===== config.mk =====
export PLATFORM = ihp-sg13g2
export DESIGN_NAME = pipe_hazard_ctrl
export DESIGN_NICKNAME = d
export VERILOG_FILES = /design/src/rtl/pipe_hazard_ctrl.sv
export SDC_FILE = /design/constraint.sdc
export NUM_CORES = 1
export LEC_CHECK = 0
export BUFFER_PORTS_ARGS = -buffer_cell sg13g2_buf_2
export CAP_MARGIN = 20
export CORE_MARGIN = 20
export CORE_UTILIZATION = 30
export CTS_CLUSTER_DIAMETER = 120
export DETAILED_ROUTE_END_ITERATION = 10
export GPL_TIMING_DRIVEN = 1
export PLACE_DENSITY = 0.54
export SYNTH_ARGS = -nofsm -noshare
export SYNTH_HDL_FRONTEND = slang
export SYNTH_SLANG_ARGS = --single-unit

===== constraint.sdc =====
create_clock -name clk -period 1.6 [get_ports clk]
set_input_delay 0.16 -clock clk [delete_from_list [all_inputs] [get_ports clk]]
set_output_delay 0.16 -clock clk [all_outputs]
set_load 0.02 [all_outputs]

===== src/rtl/pipe_hazard_ctrl.sv =====
`default_nettype none
// ============================================================================
//  Module      : pipe_hazard_ctrl
//  Description : Sequencing controller for the IF/ID/EXE/WB pipeline. Each
//                cycle it decides whether the ID instruction issues, stalls
//                or is flushed. It drives the PC, IF/ID and ID/EXE controls.
//                A shift-register scoreboard of pending writes in EXE and WB
//                detects RAW hazards. There is no forwarding, so a consumer
//                waits until its producer has left WB.
//  Ports       : clk, rst               - clock, synchronous active-high reset
//                id_*                   - instruction currently in ID
//                ext_hold               - front-end freeze request
//                flush_req              - taken branch, kill IF and ID
//                pc_en/ifid_en/ifid_flush/idex_bubble/issue - pipe controls
//                hazard                 - RAW hazard seen this cycle
//                state_o                - 0 RUN, 1 STALL, 2 FLUSH
//                stall_cnt              - saturating hold/hazard cycle count
//  Revision    : 1.0 - initial release
// ============================================================================
module pipe_hazard_ctrl #(
  parameter int RAW   = 5,
  parameter int DEPTH = 2,
  parameter int CNT_W = 16
) (
  input  logic             clk,
  input  logic             rst,
  input  logic             id_valid,
  input  logic [RAW-1:0]   id_rs1,
  input  logic             id_rs1_used,
  input  logic [RAW-1:0]   id_rs2,
  input  logic             id_rs2_used,
  input  logic [RAW-1:0]   id_rd,
  input  logic             id_wen,
  input  logic             ext_hold,
  input  logic             flush_req,
  output logic             pc_en,
  output logic             ifid_en,
  output logic             ifid_flush,
  output logic             idex_bubble,
  output logic             issue,
  output logic             hazard,
  output logic [1:0]       state_o,
  output logic [CNT_W-1:0] stall_cnt
);

  localparam logic [1:0]       S_RUN    = 2'd0;
  localparam logic [1:0]       S_STALL  = 2'd1;
  localparam logic [1:0]       S_FLUSH  = 2'd2;
  localparam logic [CNT_W-1:0] CNT_MAX  = '1;
  localparam logic [RAW-1:0]   REG_ZERO = '0;

  logic [1:0]                state_q, state_d;
  logic [DEPTH-1:0]          sb_v_q, sb_v_d;
  logic [DEPTH-1:0][RAW-1:0] sb_rd_q, sb_rd_d;
  logic [CNT_W-1:0]          stall_cnt_q, stall_cnt_d;

  logic rs1_hit;
  logic rs2_hit;
  logic raw_hit;
  logic bubble_cycle;

  // RAW detection against the registered scoreboard only. The ID
  // instruction's own destination is not in the scoreboard yet, so an
  // instruction reading its own rd is compared against older writers only.
  always_comb begin
    rs1_hit = 1'b0;
    rs2_hit = 1'b0;
    for (int k = 0; k < DEPTH; k++) begin
      if (sb_v_q[k] && (sb_rd_q[k] == id_rs1)) rs1_hit = 1'b1;
      if (sb_v_q[k] && (sb_rd_q[k] == id_rs2)) rs2_hit = 1'b1;
    end
    raw_hit = id_valid && !flush_req &&
              ((id_rs1_used && (id_rs1 != REG_ZERO) && rs1_hit) ||
               (id_rs2_used && (id_rs2 != REG_ZERO) && rs2_hit));
  end

  // Next-state: the state records only the class of the current cycle.
  always_comb begin
    state_d = S_RUN;
    if (rst)                       state_d = S_RUN;
    else if (flush_req)            state_d = S_FLUSH;
    else if (ext_hold || raw_hit)  state_d = S_STALL;
  end

  // Mealy control outputs, priority rst > flush > hold > hazard > normal.
  always_comb begin
    pc_en        = 1'b1;
    ifid_en      = 1'b1;
    ifid_flush   = 1'b0;
    idex_bubble  = !id_valid;
    issue        = id_valid;
    hazard       = 1'b0;
    bubble_cycle = 1'b0;
    if (rst) begin
      pc_en       = 1'b0;
      ifid_en     = 1'b0;
      ifid_flush  = 1'b1;
      idex_bubble = 1'b1;
      issue       = 1'b0;
    end else if (flush_req) begin
      // Fetch continues from the branch target; IF and ID are killed.
      ifid_flush  = 1'b1;
      idex_bubble = 1'b1;
      issue       = 1'b0;
    end else if (ext_hold || raw_hit) begin
      pc_en        = 1'b0;
      ifid_en      = 1'b0;
      idex_bubble  = 1'b1;
      issue        = 1'b0;
      hazard       = raw_hit;
      bubble_cycle = 1'b1;
    end else begin
      hazard = 1'b0;
    end
    if (!rst && ext_hold && !flush_req) hazard = raw_hit;
  end

  // Scoreboard and counter next values. The scoreboard shifts every
  // non-reset cycle: the back end always drains, even while ID is frozen.
  always_comb begin
    sb_v_d      = '0;
    sb_rd_d     = '0;
    stall_cnt_d = '0;
    if (!rst) begin
      sb_v_d[0]  = issue && id_wen && (id_rd != REG_ZERO);
      sb_rd_d[0] = id_rd;
      for (int k = 1; k < DEPTH; k++) begin
        sb_v_d[k]  = sb_v_q[k-1];
        sb_rd_d[k] = sb_rd_q[k-1];
      end
      stall_cnt_d = stall_cnt_q;
      if (bubble_cycle && (stall_cnt_q != CNT_MAX))
        stall_cnt_d = stall_cnt_q + 1'b1;
    end
  end

  always_ff @(posedge clk) begin
    state_q     <= state_d;
    sb_v_q      <= sb_v_d;
    sb_rd_q     <= sb_rd_d;
    stall_cnt_q <= stall_cnt_d;
  end

  assign state_o   = state_q;
  assign stall_cnt = stall_cnt_q;

endmodule
`default_nettype wire


==> metrics.md, run 1 <==
| Metric | Value |
|---|---|
| Mapped Avg Cell Area | 16.92 um2 |
| Setup violations, final | 0 |
| Top-count cell post-synth | dfrbpq_1 |
| Total Routing Usage GR | 0.04575 |
| Placed Cells incl. Taps | 268 |
| Mapped Cells | 187 |
| Slew HR | 0.8709 |
| Status | finished clean |
| Sw Ratio | 0.1716 |
| Most used flip-flop cell after synthesis | dfrbpq_1 |
| CP endpoint kind | primary output |
| Post-Syn Area | 0.003164 mm2 |
| Clock Power Share | 0.255 |
| CP startpoint kind | flop |
| WL final | 6399 um |
| Skew final | 0.006117 ns |
| Total CTS buffers | 9 |
| Layout cell share with drive strength beyond 1 | 0.2686 |
| Pleak | 386.9 nW |
| Routability cong. | 0.4847 |
| Least-Margin Pin Slew | 0.3237 ns |
| Die Y | 142.7 um |
| Via count of the first global-routing pass | 1567 |
| Synth cell types | 32 |
| DR vias | 1453 |
| Core area | 0.01005 mm2 |
| Flop pwr share | 0.664 |
| Non-Filler Instances | 283 |
| H-tree depth | 3 |
| Power per cell area | 390.1 mW/mm2 |
| Starting Density | 0.3149 |
| CTS root buffer | buf_4 |
| DRC | 0 |
| Tmin final | 1.482 ns |
| Yosys top cell area share | 0.4645 |
| Avg WL per Cell | 22.61 um |
| Ys Warns | 1 |
| Min-delay worst type | in2reg |
| Internal | 0.001303 W |
| Flip-flop and latch area | 0.001484 mm2 |
| Multi-input gate area | 0.001573 mm2 |
| Commonest cells post-synth | 30 x dfrbpq_1, 21 x nor2b_1, 16 x xor2_1, 14 x nor2_1 |
| Layout area overhead | 27.41% |
| Clock Latency Late Sink | 0.22 ns |
| Logic pwr share | 0.081 |
| FMAX | 674.6 MHz |
| Synth Register Bits | 30 |
| Clock sink total | 30 |
| CP required | 1.44 ns |
| Largest net degree at the start of global routing | 9 |
| Fin area | 0.004032 mm2 |
| Max-slew violation count | 0 |
| Final net count | 306 |
| Sequential cell area fraction in the yosys report | 0.4645 |
| Final core occ | 0.4012 |
| Pins over their fanout limit | 0 |
| Final hold violations | 0 |
| Initial drt markers | 52 |
| First-pass GRT wire length | 9871 um |
| Unrepaired setup endpoints after global routing | false |
| Period utilization | 0.9265 |
| CTS Buffer Depth | 2 |
| Sw power | 0.0002698 W |
| Worst Path Max Fanout | 8 |
| Initial antenna violation count | 0 |
| Total negative slack | 0 ns |
| Fill cells | 660 |
| # hold bufs at CTS | 0 |
| VDD IR-drop max | 3.412 mV |
| PortBufs | 46 |
| Vias per cell | 5.134 |
| CTS tree | done |
| Setup slack at placement | 0.1014 ns |
| Post-route ant nets | 0 |
| CTS clock-pin slew for the worst setup and hold paths | 0.04 ns |
| Row count | 26 |
| CP Class | reg2out |
| # Taps | 0 |
| WP data arrival | 1.32 ns |
| Chip width | 142.7 um |
| DIE AREA | 0.02036 mm2 |
| Setup ws final | 0.1177 ns |
| Max Cap Viol | 0 |
| Area contributors post-synth | dfrbpq_1 46%, xor2_1 7.3%, nor2b_1 6.0% |
| Inserted Diodes | 0 |
| DRT Pass-1 Iters | 4 |
| Placed cell area | 0.003814 mm2 |
| Post-DP HPWL | 5122 um |
| Yosys top cell by area | dfrbpq_1 |
| Io pins | 47 |
| Total grt overflow | 0 |
flip-flops by register name, summed over array words and instances (netlist names):
register and cells:
stall_cnt 16, sb_rd_q 10, state_o 2, sb_v_q 2
power by group through the flow:
stage	Clock (W)	Sequential, W	Combinational (W)
after floorplan	0	0.00105	0.0000727
after CTS	0.000421	0.00104	0.000125
after detailed placement	0	0.00105	0.000123
final	0.000402	0.00104	0.000128
after global routing	0.000457	0.00104	0.000141
after global placement	0	0.00105	0.000122
final timing paths:
kind | from | end | slack (ns) | cells past startpoint
max | sb_rd_q[6] | ifid_en | 0.12 | 8
min | id_rd[2] | sb_rd_q[2] | 0.09 | 2
max reg2reg | sb_rd_q[6] | stall_cnt[3] | 0.15 | 9
min reg2reg | sb_rd_q[0] | sb_rd_q[5] | 0.30 | 1
layer usage:
| metal | track usage | wire length (um) | vias up |
|---|---|---|---|
| Metal1 | - | - | 827 |
| Metal2 | 0.1098 | 3290 | 614 |
| Metal3 | 0.07686 | 3024 | 12 |
| Metal4 | 0 | 85 | 0 |
| Metal5 | 0 | 0 | - |
layout by cell type, fill, tap and decap left out, types with 2 or more instances in the layout:
master / count
buf_4: 9
or3_2: 2
nand3_1: 4
inv_1: 11
xor2_1: 16
or3_1: 4
nor4_2: 4
and2_1: 9
nor2_1: 12
nand4_1: 5
mux2_1: 7
nor3_1: 3
nor4_1: 3
a22oi_1: 2
dfrbpq_1: 22
o21ai_1: 9
a21oi_1: 8
nor2b_1: 21
or4_1: 3
xnor2_1: 4
and4_1: 5
dfrbpq_2: 8
nor3_2: 2
buf_1: 16
buf_2: 47
nor2_2: 2
nand2_1: 7
and3_1: 3
tiehi: 30
stage by stage:
step	power (W)	hold WS, ns
floorplan	0.001125	0.2492
global placement	0.001174	0.2904
detailed placement	0.001175	0.2902
CTS	0.001587	0.08157
global route	0.001642	0.06657
finish	0.001573	0.09437
kinds of logic after synthesis:
family / count (synthesis) / synth area share
AO/OA/AOI/OAI: 20 / 0.06018
AND/OR/NAND/NOR: 92 / 0.2993
flip-flops: 30 / 0.4645
other: 1 / 0.002294
multiplexers: 7 / 0.04014
XOR/XNOR: 20 / 0.09175
buffers and inverters: 17 / 0.04186
timing repair:
| item | in CTS | in global routing |
|---|---|---|
| pin swaps | 9 | 9 |
| setup buffers | 3 | 2 |
| endpoints found under the setup margin | 2 | 5 |
| gates resized for setup | 5 | 8 |
critical path: stages, from the launching register on:
cell and delay, ns:
dfrbpq_2 0.20, xor2_1 0.11, nor4_2 0.15, a22oi_1 0.13, nor3_2 0.14, or3_2 0.13, buf_8 0.08, nor2_1 0.04
buf_2 0.11
cell type report:
| class | count | share of cell area |
|---|---|---|
| multi-input cells | 139 | 0.3902 |
| inverters | 9 | 0.01215 |
| clock buffers | 9 | 0.03240 |
| clock inverters | 2 | 0.002700 |
| tie cells | 30 | 0.05401 |
| flip-flops and latches | 30 | 0.3681 |
| repair buffers | 64 | 0.1404 |
Note: power is estimated with default switching activity, not from simulation.
==> inputs of run 2 (changes only) <==
Settings changed: CORE_MARGIN 20 to 18, CORE_UTILIZATION 30 to 54, PLACE_DENSITY 0.54 to 0.85.
==> run 2 against run 1 <==
Against the previous run: clock-buffer cell count unchanged; final cell count decreased by 1.4%; maximum frequency down 2.9%; sequential cell count unchanged; worst hold slack gained 0.0020 ns; core utilization rose by 30 points; die area shrank 38%; non-clock buffer count shrank 4; clock skew down 0.0012 ns; setup slack got worse by 0.044 ns; register-to-register slack got worse by 0.05 ns; largest power group unchanged.
==> metrics.md, run 2 (synthesis gave the netlist of run 1 again) <==
| Metric | Value |
|---|---|
| Power per cell area | 387.5 mW/mm2 |
| Placed cell area | 0.003781 mm2 |
| Setup slack at placement | 0.08424 ns |
| Post-route ant nets | 0 |
| Final hold violations | 0 |
| Die Y | 112.6 um |
| Chip width | 112.6 um |
| CP max stage delay | 0.20 ns |
| Worst-case hold path end point | sb_v_q[0] |
| Clock sink total | 30 |
| Least-Margin Pin Slew | 0.2724 ns |
| Total grt overflow | 0 |
| Initial drt markers | 75 |
| WL final | 6024 um |
| Logic pwr share | 0.081 |
| DRC | 0 |
| Layout area overhead | 26.38% |
| CTS tree | done |
| Row count | 20 |
| Status | finished clean |
| PortBufs | 46 |
| Internal | 0.001301 W |
| Pins over their fanout limit | 0 |
| Vias per cell | 5.380 |
| Post-DP HPWL | 4691 um |
| Total CTS buffers | 9 |
| Hold Path Stages | 3 |
| CP required | 1.44 ns |
| Slew HR | 0.8914 |
| Setup violations, final | 0 |
| # Taps | 0 |
| Setup ws final | 0.07360 ns |
| CTS Buffer Depth | 2 |
| DIE AREA | 0.01267 mm2 |
| Max-slew violation count | 0 |
| Sw power | 0.0002489 W |
| Starting Density | 0.5519 |
| DR vias | 1501 |
| Cell family contributing the most delay on the critical path | simple AND/OR/NAND/NOR gates |
| Period utilization | 0.9540 |
| R2R setup slack | 0.10 ns |
| Clock Power Share | 0.246 |
| Max Cap Viol | 0 |
| R2r worst-path depth | 8 |
| CP startpoint kind | flop |
| Buf+Inv Stages, Crit Path | 2 |
| Min-delay worst type | in2reg |
| Inserted Diodes | 0 |
| Layout cell share with drive strength beyond 1 | 0.2545 |
| Skew final | 0.004873 ns |
| Worst Path Max Fanout | 8 |
| Initial antenna violation count | 0 |
| Sw Ratio | 0.1606 |
| CP Class | reg2out |
| Routability cong. | 0.4826 |
| Clock Latency Late Sink | 0.22 ns |
| CP max-delay cell | dfrbpq_2 |
| Crit-path cells | xor2_1 -> nor4_2 -> a22oi_1 -> nor3_2 -> or3_2 -> buf_8 -> nor2_1 -> buf_2 |
| Worst min-delay path startpoint | id_wen |
| Worst reg2reg endpoint | stall_cnt[2] |
| Fin area | 0.003999 mm2 |
| Avg WL per Cell | 21.59 um |
| WP data arrival | 1.37 ns |
| Max reg flops | 16 |
| Io pins | 47 |
| Flop pwr share | 0.673 |
| Total Routing Usage GR | 0.07013 |
| Worst R2R Start | sb_rd_q[0] |
| CTS clock-pin slew for the worst setup and hold paths | 0.03 ns |
| Commonest non-fill, non-tap cell in the layout | buf_2 |
| VDD IR-drop max | 3.247 mV |
| Final net count | 302 |
| Via count of the first global-routing pass | 1571 |
| FMAX | 655.1 MHz |
| H-tree depth | 3 |
| Pleak | 129.1 nW |
| DRT Pass-1 Iters | 4 |
| Largest net degree at the start of global routing | 9 |
| First-pass GRT wire length | 9626 um |
| Core area | 0.005734 mm2 |
| CTS root buffer | buf_4 |
| Tmin final | 1.526 ns |
| Highest-count cells in the layout ignoring fill and taps | 46 x buf_2, 30 x tiehi, 26 x dfrbpq_1 |
| CP endpoint kind | primary output |
-- run 2: cell types whose count changed in the layout (fill, tap and decap cells not counted), sizes merged --
cell | before | now
buf | 73 | 69
-- run 2: power by group through the flow --
stage               combinational [W]  sequential, W  clock [W]
global placement             0.000116        0.00105          0
finish                       0.000126        0.00104   0.000381
detailed placement           0.000120        0.00105          0
CTS                          0.000121        0.00104   0.000389
floorplan                   0.0000727        0.00105          0
global route                 0.000140        0.00104   0.000423
-- run 2: what timing repair did --
item	CTS	global route
hold buffers	0	0
setup buffers	3	3
gates resized for setup	1	10
setup endpoints to repair	2	6
pin swaps	2	9
-- run 2: area by class of cell --
| cell class | count | area (um2) |
|---|---|---|
| Sequential cell | 30 | 1477 |
| Clock inverter | 2 | 10.89 |
| Inverter | 9 | 48.99 |
| Clock buffer | 9 | 130.6 |
| Fill cell | 281 | 1735 |
| Timing Repair Buffer | 60 | 551.6 |
| Tie cell | 30 | 217.7 |
| Multi-Input combinational cell | 139 | 1562 |
-- run 2: how the worst max path moves through the flow --
stage / start / depth (start not counted) / endpoint
final: sb_rd_q[0] / 8 / pc_en
after global routing: sb_rd_q[4] / 8 / pc_en
after CTS: sb_rd_q[0] / 8 / pc_en
after detailed placement: id_rs2[0] / 9 / stall_cnt[14]
after global placement: id_rs1[0] / 9 / stall_cnt[14]
after floorplan: id_rs1[3] / 7 / pc_en
-- run 2: per-layer routing --
layer,GRT usage,routed length [um],up-vias
Metal5,0,0,-
Metal4,0.001154,160,0
Metal3,0.09939,2296,42
Metal2,0.1920,3567,639
Metal1,-,-,820
-- run 2: worst register-to-register path: cells and delay by family (launching register included) --
kind | cells | stage delay, ns
flops | 1 | 0.20
buf+inv | 1 | 0.12
mux | 1 | 0.16
xor+xnor | 1 | 0.12
simple gates | 4 | 0.66
compound gates | 1 | 0.14
-- run 2: metrics by stage --
step	utilization	hold WS (ns)	std cells	total power, W	TNS [ns]
finish	0.6975	0.09638	279	0.001550	0
global route	0.6975	0.07889	279	0.001606	-0.005365
CTS	0.6883	0.08826	278	0.001550	0
detailed placement	0.6595	0.2982	264	0.001171	0
global placement	0.6595	0.2921	264	0.001167	0
floorplan	-	0.2492	216	0.001125	0
==> inputs of run 3 (changes only) <==
Settings changed: CORE_UTILIZATION 54 to 55, CTS_BUF_LIST set to sg13g2_buf_4, HOLD_SLACK_MARGIN set to 0.02, PLACE_DENSITY 0.85 to 0.87.
==> run 3 against run 2 <==
Against the previous run: clock skew about the same; sequential share of layout area grew 0.45 points; via count shrank 2.7%; die area is 1.2% lower; non-clock buffer count fell by 2; core utilization up 3.2 points; combinational power down 4%; design area decreased by 1.3%; sequential power is essentially flat; critical endpoint is now ifid_en; highest routed layer unchanged.
==> metrics.md, run 3 (synthesis gave the netlist of run 1 again) <==
| Metric | Value |
|---|---|
| FMAX | 667.8 MHz |
| Setup violations, final | 0 |
| H-tree depth | 3 |
| Post-DP HPWL | 4757 um |
| Pleak | 108.9 nW |
| Max Cap Viol | 0 |
| Vias per cell | 5.271 |
| Worst Path Max Fanout | 7 |
| Crit-path cells | xor2_1 -> nor4_2 -> a22oi_1 -> nor3_2 -> or3_2 -> buf_2 -> nor2_1 -> buf_2 |
| Routed length on Metal3 | 2333 um |
| Post-route ant nets | 0 |
| Layout cell share with drive strength beyond 1 | 0.2455 |
| Final net count | 300 |
| WP data arrival | 1.34 ns |
| Total Power | 0.001541 W |
| DRC | 0 |
| Crit path top cell by count | buf_2 |
| Power per cell area | 390.5 mW/mm2 |
| Layout area overhead | 24.71% |
| Fill cells | 267 |
| Hold slack | 0.09545 ns |
| Pins over their fanout limit | 0 |
| CP startpoint kind | flop |
| WL final | 5780 um |
| Unrepaired setup endpoints after global routing | true |
| CTS tree | done |
| Total Routing Usage GR | 0.06715 |
| DRT Pass-1 Iters | 4 |
| Row count | 19 |
| DRT Metal2 WL | 3351 um |
| Initial drt markers | 65 |
| CP endpoint kind | primary output |
| CP max stage delay | 0.21 ns |
| CTS clock-pin slew for the worst setup and hold paths | 0.04 ns |
| Period utilization | 0.9359 |
| CP required | 1.44 ns |
| Commonest non-fill, non-tap cell in the layout | buf_2 |
| Io pins | 47 |
| Starting Density | 0.5846 |
| PortBufs | 46 |
| # Taps | 0 |
| Final hold violations | 0 |
| DR vias | 1460 |
| Least-Margin Pin Slew | 0.3150 ns |
| Largest net degree at the start of global routing | 9 |
| Max reg flops | 16 |
| Max-slew violation count | 0 |
| Buf+Inv Stages, Crit Path | 2 |
| Initial antenna violation count | 0 |
| Slew HR | 0.8744 |
| Routability cong. | 0.4910 |
| Min-delay worst type | in2reg |
| Total CTS buffers | 9 |
| DR top layer | Metal4 |
| CTS root buffer | buf_4 |
| Die Y | 111.9 um |
| Via count of the first global-routing pass | 1494 |
| Cell family contributing the most delay on the critical path | simple AND/OR/NAND/NOR gates |
| Total grt overflow | 0 |
| Chip width | 111.9 um |
| R2r worst-path depth | 9 |
| Status | finished clean |
| Clock Latency Late Sink | 0.21 ns |
| Highest-count cells in the layout ignoring fill and taps | 48 x buf_2, 30 x tiehi, 27 x dfrbpq_1 |
| Clock sink total | 30 |
| Inserted Diodes | 0 |
| CP max-delay cell | dfrbpq_2 |
| VDD IR-drop max | 3.988 mV |
| First-pass GRT wire length | 9100 um |
| DIE AREA | 0.01251 mm2 |
| Skew final | 0.005048 ns |
| Tmin final | 1.497 ns |
| CTS Buffer Depth | 2 |
| CP Class | reg2out |
| R2R setup slack | 0.15 ns |
| Avg WL per Cell | 20.87 um |
| Core area | 0.005412 mm2 |
| Metal4 routed WL | 94 um |
| Stages on the worst setup path | 8 |
| Hold Path Stages | 3 |
==> run 3: cell type report <==
| cell class | instances | area [um2] | share of cell area |
|---|---|---|---|
| Multi-Input combinational cell | 139 | 1555 | 0.3940 |
| Timing Repair Buffer | 58 | 508.0 | 0.1287 |
| Clock inverter | 2 | 10.89 | 0.002759 |
| Sequential cell | 30 | 1475 | 0.3738 |
| Tie cell | 30 | 217.7 | 0.05517 |
| Clock buffer | 9 | 130.6 | 0.03310 |
| Inverter | 9 | 48.99 | 0.01241 |
==> run 3: path summary, 6_finish.rpt <==
check,from,to
worst max register to register,sb_rd_q[1],stall_cnt[4]
worst min register to register,sb_v_q[0],sb_v_q[1]
worst max-delay path,sb_rd_q[1],ifid_en
worst min-delay path,id_wen,sb_v_q[0]
==> run 3: routing by layer <==
layer	up-vias	global-route usage
Metal1	817	-
Metal2	615	0.1818
Metal3	28	0.09768
Metal4	0	0
Metal5	-	0
==> run 3: worst reg2reg max path: stages, from the launching register on <==
cell and delay, ns:
dfrbpq_2 0.21, xor2_1 0.15, nor4_2 0.07, a22oi_1 0.13
nor3_2 0.06, buf_1 0.08, nor3_1 0.26, buf_2 0.21
o21ai_1 0.09, a21oi_1 0.08
==> run 3: metrics by stage <==
step	worst slack [ns]	instance area, um2	util	instances	setup TNS (ns)
2_1_floorplan	0.2747	3375	-	216	0
3_3_place_gp	0.08734	3776	0.6976	263	0
3_5_place_dp	0.05609	3776	0.6976	263	0
4_1_cts	0.007226	3919	0.7241	274	0
5_1_grt	-0.01284	3946	0.7291	277	-0.01456
6_report	0.1026	3946	0.7291	277	0
==> run 3: timing repair <==
item,in CTS,in global routing
setup buffers,0,3
setup endpoints to repair,2,2
gates resized for setup,1,3
hold buffers,0,0
pin swaps,0,8
cloned,0,0
==> run 3: power breakdown <==
group          internal (W)  total [W]  switching (W)
Clock              0.000209   0.000377       0.000168
Combinational     0.0000555   0.000121      0.0000659
Sequential          0.00103    0.00104     0.00000928
Total               0.00130    0.00154       0.000244
